### config.mk
export PLATFORM = ihp-sg13g2
export DESIGN_NAME = fifo_uart_framer
export DESIGN_NICKNAME = d
export VERILOG_FILES = /design/src/rtl/fifo_uart_framer_pkg.sv /design/src/rtl/fifo_uart_framer_buf.sv /design/src/rtl/fifo_uart_framer.sv
export SDC_FILE = /design/constraint.sdc
export NUM_CORES = 1
export LEC_CHECK = 0
export BUFFER_PORTS_ARGS = -buffer_cell sg13g2_buf_2
export CAP_MARGIN = 10
export CORE_MARGIN = 17
export CORE_UTILIZATION = 50
export DETAILED_ROUTE_END_ITERATION = 16
export GPL_TIMING_DRIVEN = 0
export HOLD_SLACK_MARGIN = 0.12
export PLACE_DENSITY = 0.73
export SYNTH_ARGS = -nofsm -noshare
export SYNTH_HDL_FRONTEND = slang
export SYNTH_SLANG_ARGS = --single-unit
### constraint.sdc
create_clock -name clk -period 2.6 [get_ports clk]
set_clock_uncertainty 0.1 [all_clocks]
set_input_delay 0.39 -clock clk [delete_from_list [all_inputs] [get_ports clk]]
set_output_delay 0.39 -clock clk [all_outputs]
set_load 0.01 [all_outputs]
### src/rtl/fifo_uart_framer_pkg.sv
// Shared types and constants for the FIFO-to-UART framer.
// Optional checksum trailer: define FIFO_UART_FRAMER_CHECKSUM_EN.
package fifo_uart_framer_pkg;

    localparam int DATA_W = 8;
    localparam int LEN_W  = 8;

    localparam logic [DATA_W-1:0] SYNC_DEFAULT = 8'hA5;

    localparam logic [2:0] ST_IDLE    = 3'd0;
    localparam logic [2:0] ST_FILL    = 3'd1;
    localparam logic [2:0] ST_SYNC    = 3'd2;
    localparam logic [2:0] ST_LEN     = 3'd3;
    localparam logic [2:0] ST_PAYLOAD = 3'd4;
    localparam logic [2:0] ST_CHK     = 3'd5;

    typedef enum logic [2:0] {
        S_IDLE    = ST_IDLE,
        S_FILL    = ST_FILL,
        S_SYNC    = ST_SYNC,
        S_LEN     = ST_LEN,
        S_PAYLOAD = ST_PAYLOAD,
        S_CHK     = ST_CHK
    } state_t;

endpackage

### src/rtl/fifo_uart_framer_buf.sv
// Payload holding buffer: MAX_LEN bytes, one write port,
// combinational read port.
module fifo_uart_framer_buf
    import fifo_uart_framer_pkg::*;
#(
    parameter int MAX_LEN = 16,
    parameter int AW      = 4
) (
    input  logic              clk,
    input  logic              rst_n,
    input  logic              we,
    input  logic [AW-1:0]     waddr,
    input  logic [DATA_W-1:0] wdata,
    input  logic [AW-1:0]     raddr,
    output logic [DATA_W-1:0] rdata
);

    logic [DATA_W-1:0] mem [MAX_LEN];

    // Byte store; reset discards any partially collected frame.
    always_ff @(posedge clk or negedge rst_n) begin
        if (!rst_n) begin
            for (int i = 0; i < MAX_LEN; i++) begin
                mem[i] <= '0;
            end
        end else if (we) begin
            mem[waddr] <= wdata;
        end
    end

    assign rdata = mem[raddr];

endmodule

### src/rtl/fifo_uart_framer.sv
// Drains the capture FIFO into SYNC/LEN/payload[/CHK] frames for UART TX.
// Optional checksum trailer: define FIFO_UART_FRAMER_CHECKSUM_EN.
module fifo_uart_framer
    import fifo_uart_framer_pkg::*;
#(
    parameter int                MAX_LEN      = 16,
    parameter int                IDLE_TIMEOUT = 64,
    parameter logic [DATA_W-1:0] SYNC_BYTE    = SYNC_DEFAULT
) (
    input  logic              clk,
    input  logic              rst,
    output logic              rd_en,
    input  logic [DATA_W-1:0] rd_DATA,
    input  logic              rd_empty,
    output logic              tx_dv,
    output logic [DATA_W-1:0] tx_DATA,
    input  logic              tx_ready,
    output logic              busy
);

    localparam int AW = (MAX_LEN > 1) ? $clog2(MAX_LEN) : 1;
    localparam int TW = $clog2(IDLE_TIMEOUT);

    localparam logic [TW-1:0]    T_LAST  = TW'(IDLE_TIMEOUT - 1);
    localparam logic [LEN_W-1:0] LEN_MAX = LEN_W'(MAX_LEN);

    state_t            state;
    state_t            state_nx;
    logic [LEN_W-1:0]  count;
    logic [LEN_W-1:0]  idx;
    logic              pending;
    logic [TW-1:0]     tcnt;
    logic [DATA_W-1:0] buf_rdata;
    logic              room;
    logic              full;
    logic              timed_out;
    logic              last_idx;
    logic              buf_we;

`ifdef FIFO_UART_FRAMER_CHECKSUM_EN
    logic [DATA_W-1:0] chk_sum;
`endif

    // Outstanding read counts against capacity so we never over-read.
    assign room = ({1'b0, count} + {{LEN_W{1'b0}}, pending})
                < {1'b0, LEN_MAX};

    assign full      = (count == LEN_MAX);
    assign timed_out = (tcnt == T_LAST) && (count != '0);
    assign last_idx  = (idx == count - 1'b1);
    assign busy      = (state != S_IDLE);
    assign buf_we    = (state == S_FILL) && pending;

    fifo_uart_framer_buf #(
        .MAX_LEN (MAX_LEN),
        .AW      (AW)
    ) u_buf (
        .clk   (clk),
        .rst_n (rst),
        .we    (buf_we),
        .waddr (count[AW-1:0]),
        .wdata (rd_DATA),
        .raddr (idx[AW-1:0]),
        .rdata (buf_rdata)
    );

    // State register.
    always_ff @(posedge clk or negedge rst) begin
        if (!rst) begin
            state <= S_IDLE;
        end else begin
            state <= state_nx;
        end
    end

    // Next state, FIFO read strobe and UART byte presentation.
    always_comb begin
        state_nx = state;
        rd_en    = 1'b0;
        tx_dv    = 1'b0;
        tx_DATA  = '0;
        unique case (state)
            S_IDLE: begin
                if (!rd_empty) state_nx = S_FILL;
            end
            S_FILL: begin
                rd_en = !rd_empty && room;
                // A read racing the timeout wins.
                if (!pending && !rd_en && (full || timed_out))
                    state_nx = S_SYNC;
            end
            S_SYNC: begin
                tx_dv   = 1'b1;
                tx_DATA = SYNC_BYTE;
                if (tx_ready) state_nx = S_LEN;
            end
            S_LEN: begin
                tx_dv   = 1'b1;
                tx_DATA = count;
                if (tx_ready) state_nx = S_PAYLOAD;
            end
            S_PAYLOAD: begin
                tx_dv   = 1'b1;
                tx_DATA = buf_rdata;
                if (tx_ready && last_idx) begin
`ifdef FIFO_UART_FRAMER_CHECKSUM_EN
                    state_nx = S_CHK;
`else
                    state_nx = S_IDLE;
`endif
                end
            end
`ifdef FIFO_UART_FRAMER_CHECKSUM_EN
            S_CHK: begin
                tx_dv   = 1'b1;
                tx_DATA = chk_sum + count;
                if (tx_ready) state_nx = S_IDLE;
            end
`endif
            default: begin
                state_nx = S_IDLE;
            end
        endcase
    end

    // Capture bookkeeping, idle timeout and payload index.
    always_ff @(posedge clk or negedge rst) begin
        if (!rst) begin
            count   <= '0;
            idx     <= '0;
            pending <= 1'b0;
            tcnt    <= '0;
`ifdef FIFO_UART_FRAMER_CHECKSUM_EN
            chk_sum <= '0;
`endif
        end else begin
            pending <= rd_en;
            if (state == S_IDLE) begin
                count <= '0;
                idx   <= '0;
                tcnt  <= '0;
`ifdef FIFO_UART_FRAMER_CHECKSUM_EN
                chk_sum <= '0;
`endif
            end
            if (state == S_FILL) begin
                if (pending) begin
                    count <= count + 1'b1;
                    tcnt  <= '0;
`ifdef FIFO_UART_FRAMER_CHECKSUM_EN
                    chk_sum <= chk_sum + rd_DATA;
`endif
                end else if (tcnt != T_LAST) begin
                    tcnt <= tcnt + 1'b1;
                end
            end
            if (state == S_LEN && tx_ready) begin
                idx <= '0;
            end
            if (state == S_PAYLOAD && tx_ready && !last_idx) begin
                idx <= idx + 1'b1;
            end
        end
    end

endmodule

==> flow_summary.yaml, run 1 <==
clock_tree:
  cts_tree: "done"
  postCtsSetupRepairBufs: 0
  clkTransAtPathRegs_ns: 0.03
  root_buffer: "buf_8"
  htree_levels: 5
  clk_path_buf_depth: 3
  clock-sinks: 154
  cts-buffers-inserted: 49
  clkLatencyLatePin_ns: 0.37
drt:
  first_pass_iters: 4
  via_count: 5267
  routed_wl_mm: 27.3
  wl_per_cell_um: 37.8
  drc: 0
  routed_via_density: 7.28
  postRouteAntennaNets: 0
  drt_iter0_drc: 303
finish:
  fillCellCount: 1279
  final_util_pct: 59.5
  nNetsFinal: 731
  synthToLayoutAreaGrowth_pct: 15.4
  drive_above_1_share_pct: 14.0
  antenna_cells: 0
floorplanning:
  start_util_pct: 51.6
  coreArea_um2: 27200
  nWellTaps: 0
  pin_count: 23
  die_w_um: 201
  die_h_um: 201
  die_area_um2: 40500
  std_cell_rows: 43
critical_path:
  worst_path_largest_cell_delay_ns: 0.26
  worstPathCellList: "buf_1, buf_2, buf_4, buf_2, buf_8, mux4_1, mux4_1, a22oi_1, inv_1, buf_2"
  crit_path_start_kind: "flip-flop"
  critPathArrivalTime_ns: 1.99
  critPathCapture: "tx_DATA[4]"
  end_kind: "output pin"
  timing.rr.end: "u_buf.mem[68]"
  r2r_cells: 11
  crit_fanout: 8
  crit_required_ns: 2.11
  cp_slowest_cell: "mux4_1"
  reg2reg_setup_slack_ns: 0.50
  cp-startpoint: "idx[2]"
  critPathMostFrequentCell: "buf_2"
  crit_type: "reg2out"
  reg2reg_from: "state[1]"
yosys:
  synth_area_um2: 14000
  yosysSeqAreaShare_pct: 53.9
  synth_cells: 594
  synth-main-ff-cell: "dfrbpq_1"
  ys_ff_latch: 154
  yosys.area.top_type: "dfrbpq_1"
  synth_most_common_cell: "dfrbpq_1"
  post_synth_most_frequent_cells: "dfrbpq_1 (154), mux2_1 (132), buf_1 (40), mux4_1 (40), nor2_1 (31)"
  ys.warnings.count: 1
  yosys.cell_types.count: 34
  synth_top_area_share_pct: 53.9
  muxShareOfSynthArea_pct: 28.0
  synth_compound_area_share_pct: 3.81
  synth_xor_xnor_area_share_pct: 0.933
  synth_comb_area_leader: "multiplexers"
  avgSynthCellArea_um2: 23.6
  syn_nets: 606
  synth_simple_gate_area_share_pct: 8.32
  yosys-top-cells-area: "dfrbpq_1 (54%), mux2_1 (17%), mux4_1 (11%)"
timing:
  max_slew_margin_pct: 80.3
  timing.final.crit_period_ns: 2.48
  worst_pin_slew_ns: 0.493
  whs_ns: 0.189
  final_hold_viol_count: 0
  max_freq_mhz: 404
  drv_slew: 0
  drv_fanout: 1
  fin_crit_sh_pct: 95.2
  setup_viol: 0
pwr:
  ir_drop_mv: 3.54
  power-per-cell-area_nw_per_um2: 521
  p_leak_nw: 815
status:
  outcome: "finished with violations"
  failed_checks: "fanout limit"
grt:
  first_global_vias: 5601
  antenna_found_initial: 0
  grt_max_degree: 17
  grt_first_pass_wirelength_mm: 41.8
  grtUsageTotal_pct: 9.24
  grt-ovfl-total: 0
placed_design:
  gp_congestion: 0.453
  io_buffers: 13
  dpl.hpwl_mm: 18.9
worst_hold_path:
  hp-start: "tcnt[2]"
  hp-class: "reg2reg"
job:
  maxCapViolations: 0
## stage by stage
| stage | total power [mW] | std cells | area [µm²] | TNS, ns | worst slack (ns) |
|---|---|---|---|---|---|
| floorplan | 5.33 | 594 | 14000 | 0 | 0.849 |
| global placement | 5.66 | 607 | 14100 | 0 | 0.0707 |
| detailed placement | 5.76 | 667 | 14600 | -0.0690 | -0.0455 |
| CTS | 8.42 | 723 | 16100 | 0 | 0.0117 |
| global route | 8.68 | 723 | 16200 | -0.00802 | -0.00802 |
| finish | 8.42 | 723 | 16200 | 0 | 0.125 |
## flip-flops by register name (all words and copies together) (netlist names)
| register | cells |
|---|---|
| tcnt | 6 |
| idx | 8 |
| pending | 1 |
| state | 3 |
| u_buf.mem | 128 |
| count | 8 |
## worst max-delay path, delay by kind of cell, from the launching register on
| family | cells | cell delay (ns) |
|---|---|---|
| buf+inv | 7 | 0.79 |
| mux | 2 | 0.50 |
| flops | 1 | 0.17 |
| compound gates | 1 | 0.14 |
## timing repair
item | in CTS | in global routing
endpoints found under the setup margin | 8 | 7
gates resized for setup | 9 | 5
hold buffers | 1 | 0
endpoints found under the hold margin | 1 | 0
## logic make-up after synthesis
| kind of cell | Yosys count |
|---|---|
| compound gates | 51 |
| xor+xnor | 9 |
| buf+inv | 80 |
| flops | 154 |
| mux | 172 |
| simple gates | 128 |
## power breakdown
| group | internal, mW | switching (mW) |
|---|---|---|
| Sequential | 4.09 | 0.220 |
| Clock | 1.83 | 0.833 |
| Combinational | 0.799 | 0.646 |
| Total | 6.72 | 1.70 |
## layout by cell type (no fill, tap or decap), types with 13 or more instances in the layout
| cell | synthesis | final |
|---|---|---|
| a21oi_1 | 13 | 13 |
| a22oi_1 | 13 | 13 |
| buf_1 | 40 | 92 |
| buf_16 | 1 | 17 |
| buf_2 | 19 | 36 |
| buf_8 | 4 | 39 |
| dfrbpq_1 | 154 | 154 |
| inv_1 | 13 | 19 |
| mux2_1 | 132 | 132 |
| mux4_1 | 40 | 40 |
| nand2_1 | 18 | 18 |
| nand3_1 | 22 | 22 |
| nor2_1 | 31 | 31 |
| o21ai_1 | 13 | 13 |
## cell type report
cell class                      instances  area (µm²)  share of cell area (%)
Clock inverter                          6        32.7                   0.202
Timing Repair Buffer                   74         624                    3.86
Multi-Input combinational cell        360        5750                    35.6
Clock buffer                           49        1500                    9.31
Sequential cell                       154        7540                    46.7
Buffer                                 66         631                    3.91
Inverter                               14        78.0                   0.483
## per-layer routing
layer | wire length (µm) | track usage, %
Metal5 | 0 | 0
Metal4 | 1160 | 0.408
Metal3 | 12200 | 14.7
Metal2 | 14000 | 22.7
## how the worst min path moves through the flow
stage	to	slack (ns)	cells past startpoint
2_1_floorplan	tcnt[2]	0.16	2
3_3_place_gp	tcnt[2]	0.17	2
3_5_place_dp	tcnt[2]	0.19	2
4_1_cts	u_buf.mem[107]	0.18	2
5_1_grt	u_buf.mem[108]	0.18	2
6_report	tcnt[2]	0.19	2
No activity file was read; power rests on OpenSTA's default activity.
==> inputs of run 2 (changes only) <==
Settings changed: CORE_ASPECT_RATIO set to 1.25.
==> flow_summary.yaml, run 2 (synthesis gave the netlist of run 1 again) <==
finish:
  antenna_cells: 0
  synthToLayoutAreaGrowth_pct: 15.3
  largest_reg_flops: 128
  regMostFlops: "u_buf.mem"
  mostFrequentLayoutCells: "dfrbpq_1 (154), mux2_1 (132), buf_1 (92), mux4_1 (40), buf_8 (38)"
  layout_commonest_cell: "dfrbpq_1"
  final_util_pct: 59.6
  top_regs: "u_buf.mem x128, count x8, idx x8"
  stdcell_area_um2: 16100
  drive_above_1_share_pct: 14.0
  nNetsFinal: 731
pwr:
  total_power_mw: 8.38
  p_leak_nw: 811
  ir_drop_mv: 9.11
  swShare_pct: 19.9
  power-per-cell-area_nw_per_um2: 519
  p_int_mw: 6.72
  power_frac_seq_pct: 51.4
  switchingPower_mw: 1.66
  power_frac_clock_pct: 31.5
  power_frac_comb_pct: 17.1
floorplanning:
  coreArea_um2: 27100
  nWellTaps: 0
  die_area_um2: 40600
  start_util_pct: 51.7
  pin_count: 23
  std_cell_rows: 48
  die_h_um: 221
  die_w_um: 184
critical_path:
  reg2reg_setup_slack_ns: 0.44
  crit_type: "reg2out"
  timing.rr.end: "idx[2]"
  cp-startpoint: "idx[2]"
  crit_fanout: 8
  critPathArrivalTime_ns: 2.04
  r2r_cells: 11
  crit_path_start_kind: "flip-flop"
  critPathCapture: "tx_DATA[3]"
  crit_required_ns: 2.11
  reg2reg_from: "count[1]"
  end_kind: "output pin"
drt:
  drc: 0
  via_count: 5346
  routed_via_density: 7.39
  postRouteAntennaNets: 0
  drt_iter0_drc: 382
  routed_wl_mm: 27.3
  wl_per_cell_um: 37.7
  first_pass_iters: 4
timing:
  max_freq_mhz: 395
  timing.final.crit_period_ns: 2.53
  max_slew_margin_pct: 80.9
  rsz0062_at_grt: "no"
  drv_fanout: 1
  whs_ns: 0.184
  final_hold_viol_count: 0
  drv_slew: 0
  fin_setup_tns_ns: 0
  setup_viol: 0
  fin_crit_sh_pct: 97.5
  worst_pin_slew_ns: 0.480
clock_tree:
  htree_levels: 5
  clock-sinks: 154
  clkLatencyLatePin_ns: 0.37
  clk_path_buf_depth: 3
  cts_tree: "done"
  clkTransAtPathRegs_ns: 0.03
  cts-buffers-inserted: 49
  root_buffer: "buf_8"
grt:
  grt_first_pass_wirelength_mm: 41.9
  grt-ovfl-total: 0
  antenna_found_initial: 0
  first_global_vias: 5640
  grtUsageTotal_pct: 9.25
  grt_max_degree: 17
status:
  outcome: "finished with violations"
  failed_checks: "fanout limit"
placed_design:
  io_buffers: 13
  dpl.hpwl_mm: 18.8
  dpl_cell_area_um2: 14600
  gp_congestion: 0.448
job:
  maxCapViolations: 0
worst_hold_path:
  hp-class: "reg2reg"
run 2: changes by cell type in the layout (fill, tap and decap cells not counted):
cell   before  now
buf_2      36   37
buf_8      39   38
run 2: stage by stage:
step,worst slack [ns],cells
finish,0.0660,723
global route,0.00459,723
CTS,0.0109,723
detailed placement,-0.0283,667
global placement,0.0286,607
floorplan,0.849,594
run 2: how the worst min path moves through the flow:
stage | from | end | cells after the start
after detailed placement | tcnt[2] | tcnt[2] | 2
after global routing | rd_DATA[3] | u_buf.mem[107] | 2
after global placement | tcnt[2] | tcnt[2] | 2
final | tcnt[2] | tcnt[2] | 2
after CTS | rd_DATA[3] | u_buf.mem[107] | 2
after floorplan | tcnt[2] | tcnt[2] | 2
run 2: critical path: stages, from the launching register on:
cell	delay [ns]
dfrbpq_1	0.17
buf_1	0.12
buf_2	0.12
buf_4	0.16
buf_2	0.14
buf_4	0.19
mux4_1	0.28
mux4_1	0.19
a22oi_1	0.16
inv_1	0.06
buf_2	0.09
run 2: layout make-up:
class                      instances  area, µm²
clock inverter                     6       32.7
multi-input combinational        360       5750
clock buffer                      49       1500
sequential                       154       7540
buffer                            66        631
fill                            1277      10900
timing repair buffer              74        610
inverter                          14       78.0
run 2: timing repair:
action	4_1_cts	5_1_grt
hold buffers	1	0
endpoints found under the setup margin	8	8
gates cloned	0	0
setup buffers	0	0
hold endpoints to repair	1	0
resized for setup	8	4
run 2: routing by layer:
metal	track usage (%)	vias to the layer above	wire length, µm
Metal5	0	-	0
Metal4	0.298	0	1120
Metal3	13.6	164	11400
Metal2	24.4	2604	14700
Metal1	-	2578	-
run 2: power groups by stage:
stage / Clock [mW] / Sequential, mW / Combinational [mW]
after floorplan: 0 / 4.25 / 1.07
after global placement: 0 / 4.31 / 1.33
after detailed placement: 0 / 4.33 / 1.41
after CTS: 2.65 / 4.31 / 1.43
after global routing: 2.75 / 4.35 / 1.55
final: 2.64 / 4.31 / 1.43
==> inputs of run 3 (changes only) <==
Settings changed: CELL_PAD_IN_SITES_DETAIL_PLACEMENT set to 0, CELL_PAD_IN_SITES_GLOBAL_PLACEMENT set to 1, PLACE_DENSITY 0.73 to 0.82.
==> flow_summary.yaml, run 3 (synthesis gave the netlist of run 1 again) <==
status:
  outcome: "finished with violations"
  failed_checks: "fanout limit"
critical_path:
  worstPathCellList: "buf_1, buf_2, buf_4, buf_2, buf_8, mux4_1, mux4_1, a22oi_1, inv_1, buf_2"
  crit_fanout: 8
  cp_top_family: "buffers and inverters"
  critPathArrivalTime_ns: 1.96
  cp_slowest_cell: "mux4_1"
  end_kind: "output pin"
  crit_required_ns: 2.11
  crit_type: "reg2out"
  worst_path_largest_cell_delay_ns: 0.26
  critPathMostFrequentCell: "buf_2"
  crit_path_start_kind: "flip-flop"
  crit_buf_inv: 7
finish:
  layout_commonest_cell: "dfrbpq_1"
  regMostFlops: "u_buf.mem"
  mostFrequentLayoutCells: "dfrbpq_1 (154), mux2_1 (132), buf_1 (91), mux4_1 (40), buf_8 (39)"
  fillCellCount: 1284
  instances_no_fill: 722
  largest_reg_flops: 128
  drive_above_1_share_pct: 14.0
  final_util_pct: 59.6
  top_regs: "u_buf.mem x128, count x8, idx x8"
  nNetsFinal: 730
  synthToLayoutAreaGrowth_pct: 15.3
  antenna_cells: 0
clock_tree:
  postCtsSetupRepairBufs: 0
  cts_tree: "done"
  clkLatencyLatePin_ns: 0.36
  cts-buffers-inserted: 49
  htree_levels: 5
  root_buffer: "buf_8"
  clock-sinks: 154
  clkTransAtPathRegs_ns: 0.03
  clk_path_buf_depth: 3
drt:
  routed_via_density: 7.36
  first_pass_iters: 4
  postRouteAntennaNets: 0
  routed_wl_mm: 27.1
  drt_iter0_drc: 391
  drc: 0
  wl_per_cell_um: 37.5
  via_count: 5316
timing:
  worst_pin_slew_ns: 0.484
  fin_crit_sh_pct: 94.1
  fin_setup_tns_ns: 0
  rsz0062_at_grt: "no"
  max_slew_margin_pct: 80.7
  drv_fanout: 1
  drv_slew: 0
  max_freq_mhz: 409
  setup_viol: 0
  final_hold_viol_count: 0
  timing.final.crit_period_ns: 2.45
pwr:
  power_frac_seq_pct: 51.4
  swShare_pct: 19.9
  p_leak_nw: 810
  ir_drop_mv: 3.21
  power_frac_comb_pct: 17.1
  switchingPower_mw: 1.67
  power_frac_clock_pct: 31.5
  p_int_mw: 6.72
  power-per-cell-area_nw_per_um2: 519
placed_design:
  placedCellCount: 666
  gp_congestion: 0.452
  dpl.hpwl_mm: 19.1
  io_buffers: 13
floorplanning:
  pin_count: 23
  die_area_um2: 40600
  start_util_pct: 51.7
  std_cell_rows: 48
  die_h_um: 221
  coreArea_um2: 27100
  die_w_um: 184
  nWellTaps: 0
grt:
  grt-ovfl-total: 0
  antenna_found_initial: 0
  grt_max_degree: 17
  first_global_vias: 5449
  grt_first_pass_wirelength_mm: 41.5
  grtUsageTotal_pct: 9.11
worst_hold_path:
  hp-class: "in2reg"
job:
  maxCapViolations: 0
run 3: cell count changes in the layout (fill, tap and decap cells not counted), sizes merged:
cell / before / now
buf: 188 / 187
run 3: layout make-up:
cell class	instances	area, µm²	area share, %
plain buffers	66	631	3.91
clock buffers	49	1500	9.31
clock inverters	6	32.7	0.202
inverters	14	78.0	0.483
multi-input cells	360	5750	35.6
flip-flops and latches	154	7540	46.7
repair buffers	73	611	3.79
run 3: routing by layer:
layer / vias to the layer above / share of wire (%) / wire [µm] / global-route usage (%)
Metal2: 2602 / 54 / 14600 / 23.8
Metal1: 2571 / - / - / -
Metal4: 4 / 3.9 / 1070 / 0.265
Metal5: - / 0.011 / 3 / 0
Metal3: 139 / 42 / 11400 / 13.5
run 3: stage by stage:
stage / hold slack (ns) / total power, mW / setup WS, ns / cell area (µm²)
after floorplan: 0.162 / 5.33 / 0.849 / 14000
after detailed placement: 0.198 / 5.76 / -0.0194 / 14500
after global routing: 0.174 / 8.66 / 0.0120 / 16200
after CTS: 0.180 / 8.39 / 0.00798 / 16100
after global placement: 0.171 / 5.66 / 0.0277 / 14100
final: 0.199 / 8.39 / 0.153 / 16200
run 3: power groups by stage:
stage | sequential [mW] | clock [mW] | combinational [mW]
2_1_floorplan | 4.25 | 0 | 1.07
3_3_place_gp | 4.31 | 0 | 1.34
3_5_place_dp | 4.34 | 0 | 1.42
4_1_cts | 4.31 | 2.65 | 1.43
5_1_grt | 4.35 | 2.76 | 1.55
6_report | 4.31 | 2.64 | 1.43
run 3: final timing paths:
kind                            start             end  slack, ns  cells past startpoint
min in group asynchronous         rst          idx[7]       0.33                      2
max                            idx[2]      tx_DATA[1]       0.15                     10
min                        rd_DATA[3]  u_buf.mem[115]       0.20                      2
min reg2reg                   tcnt[2]         tcnt[2]       0.21                      2
max reg2reg                  count[1]          idx[7]       0.46                     11
max in group asynchronous         rst    u_buf.mem[7]       1.27                      6
run 3: timing repair:
action                                 CTS  global route
resized for setup                        7             6
hold buffers                             1             0
endpoints found under the hold margin    1             0
setup endpoints to repair                8             8
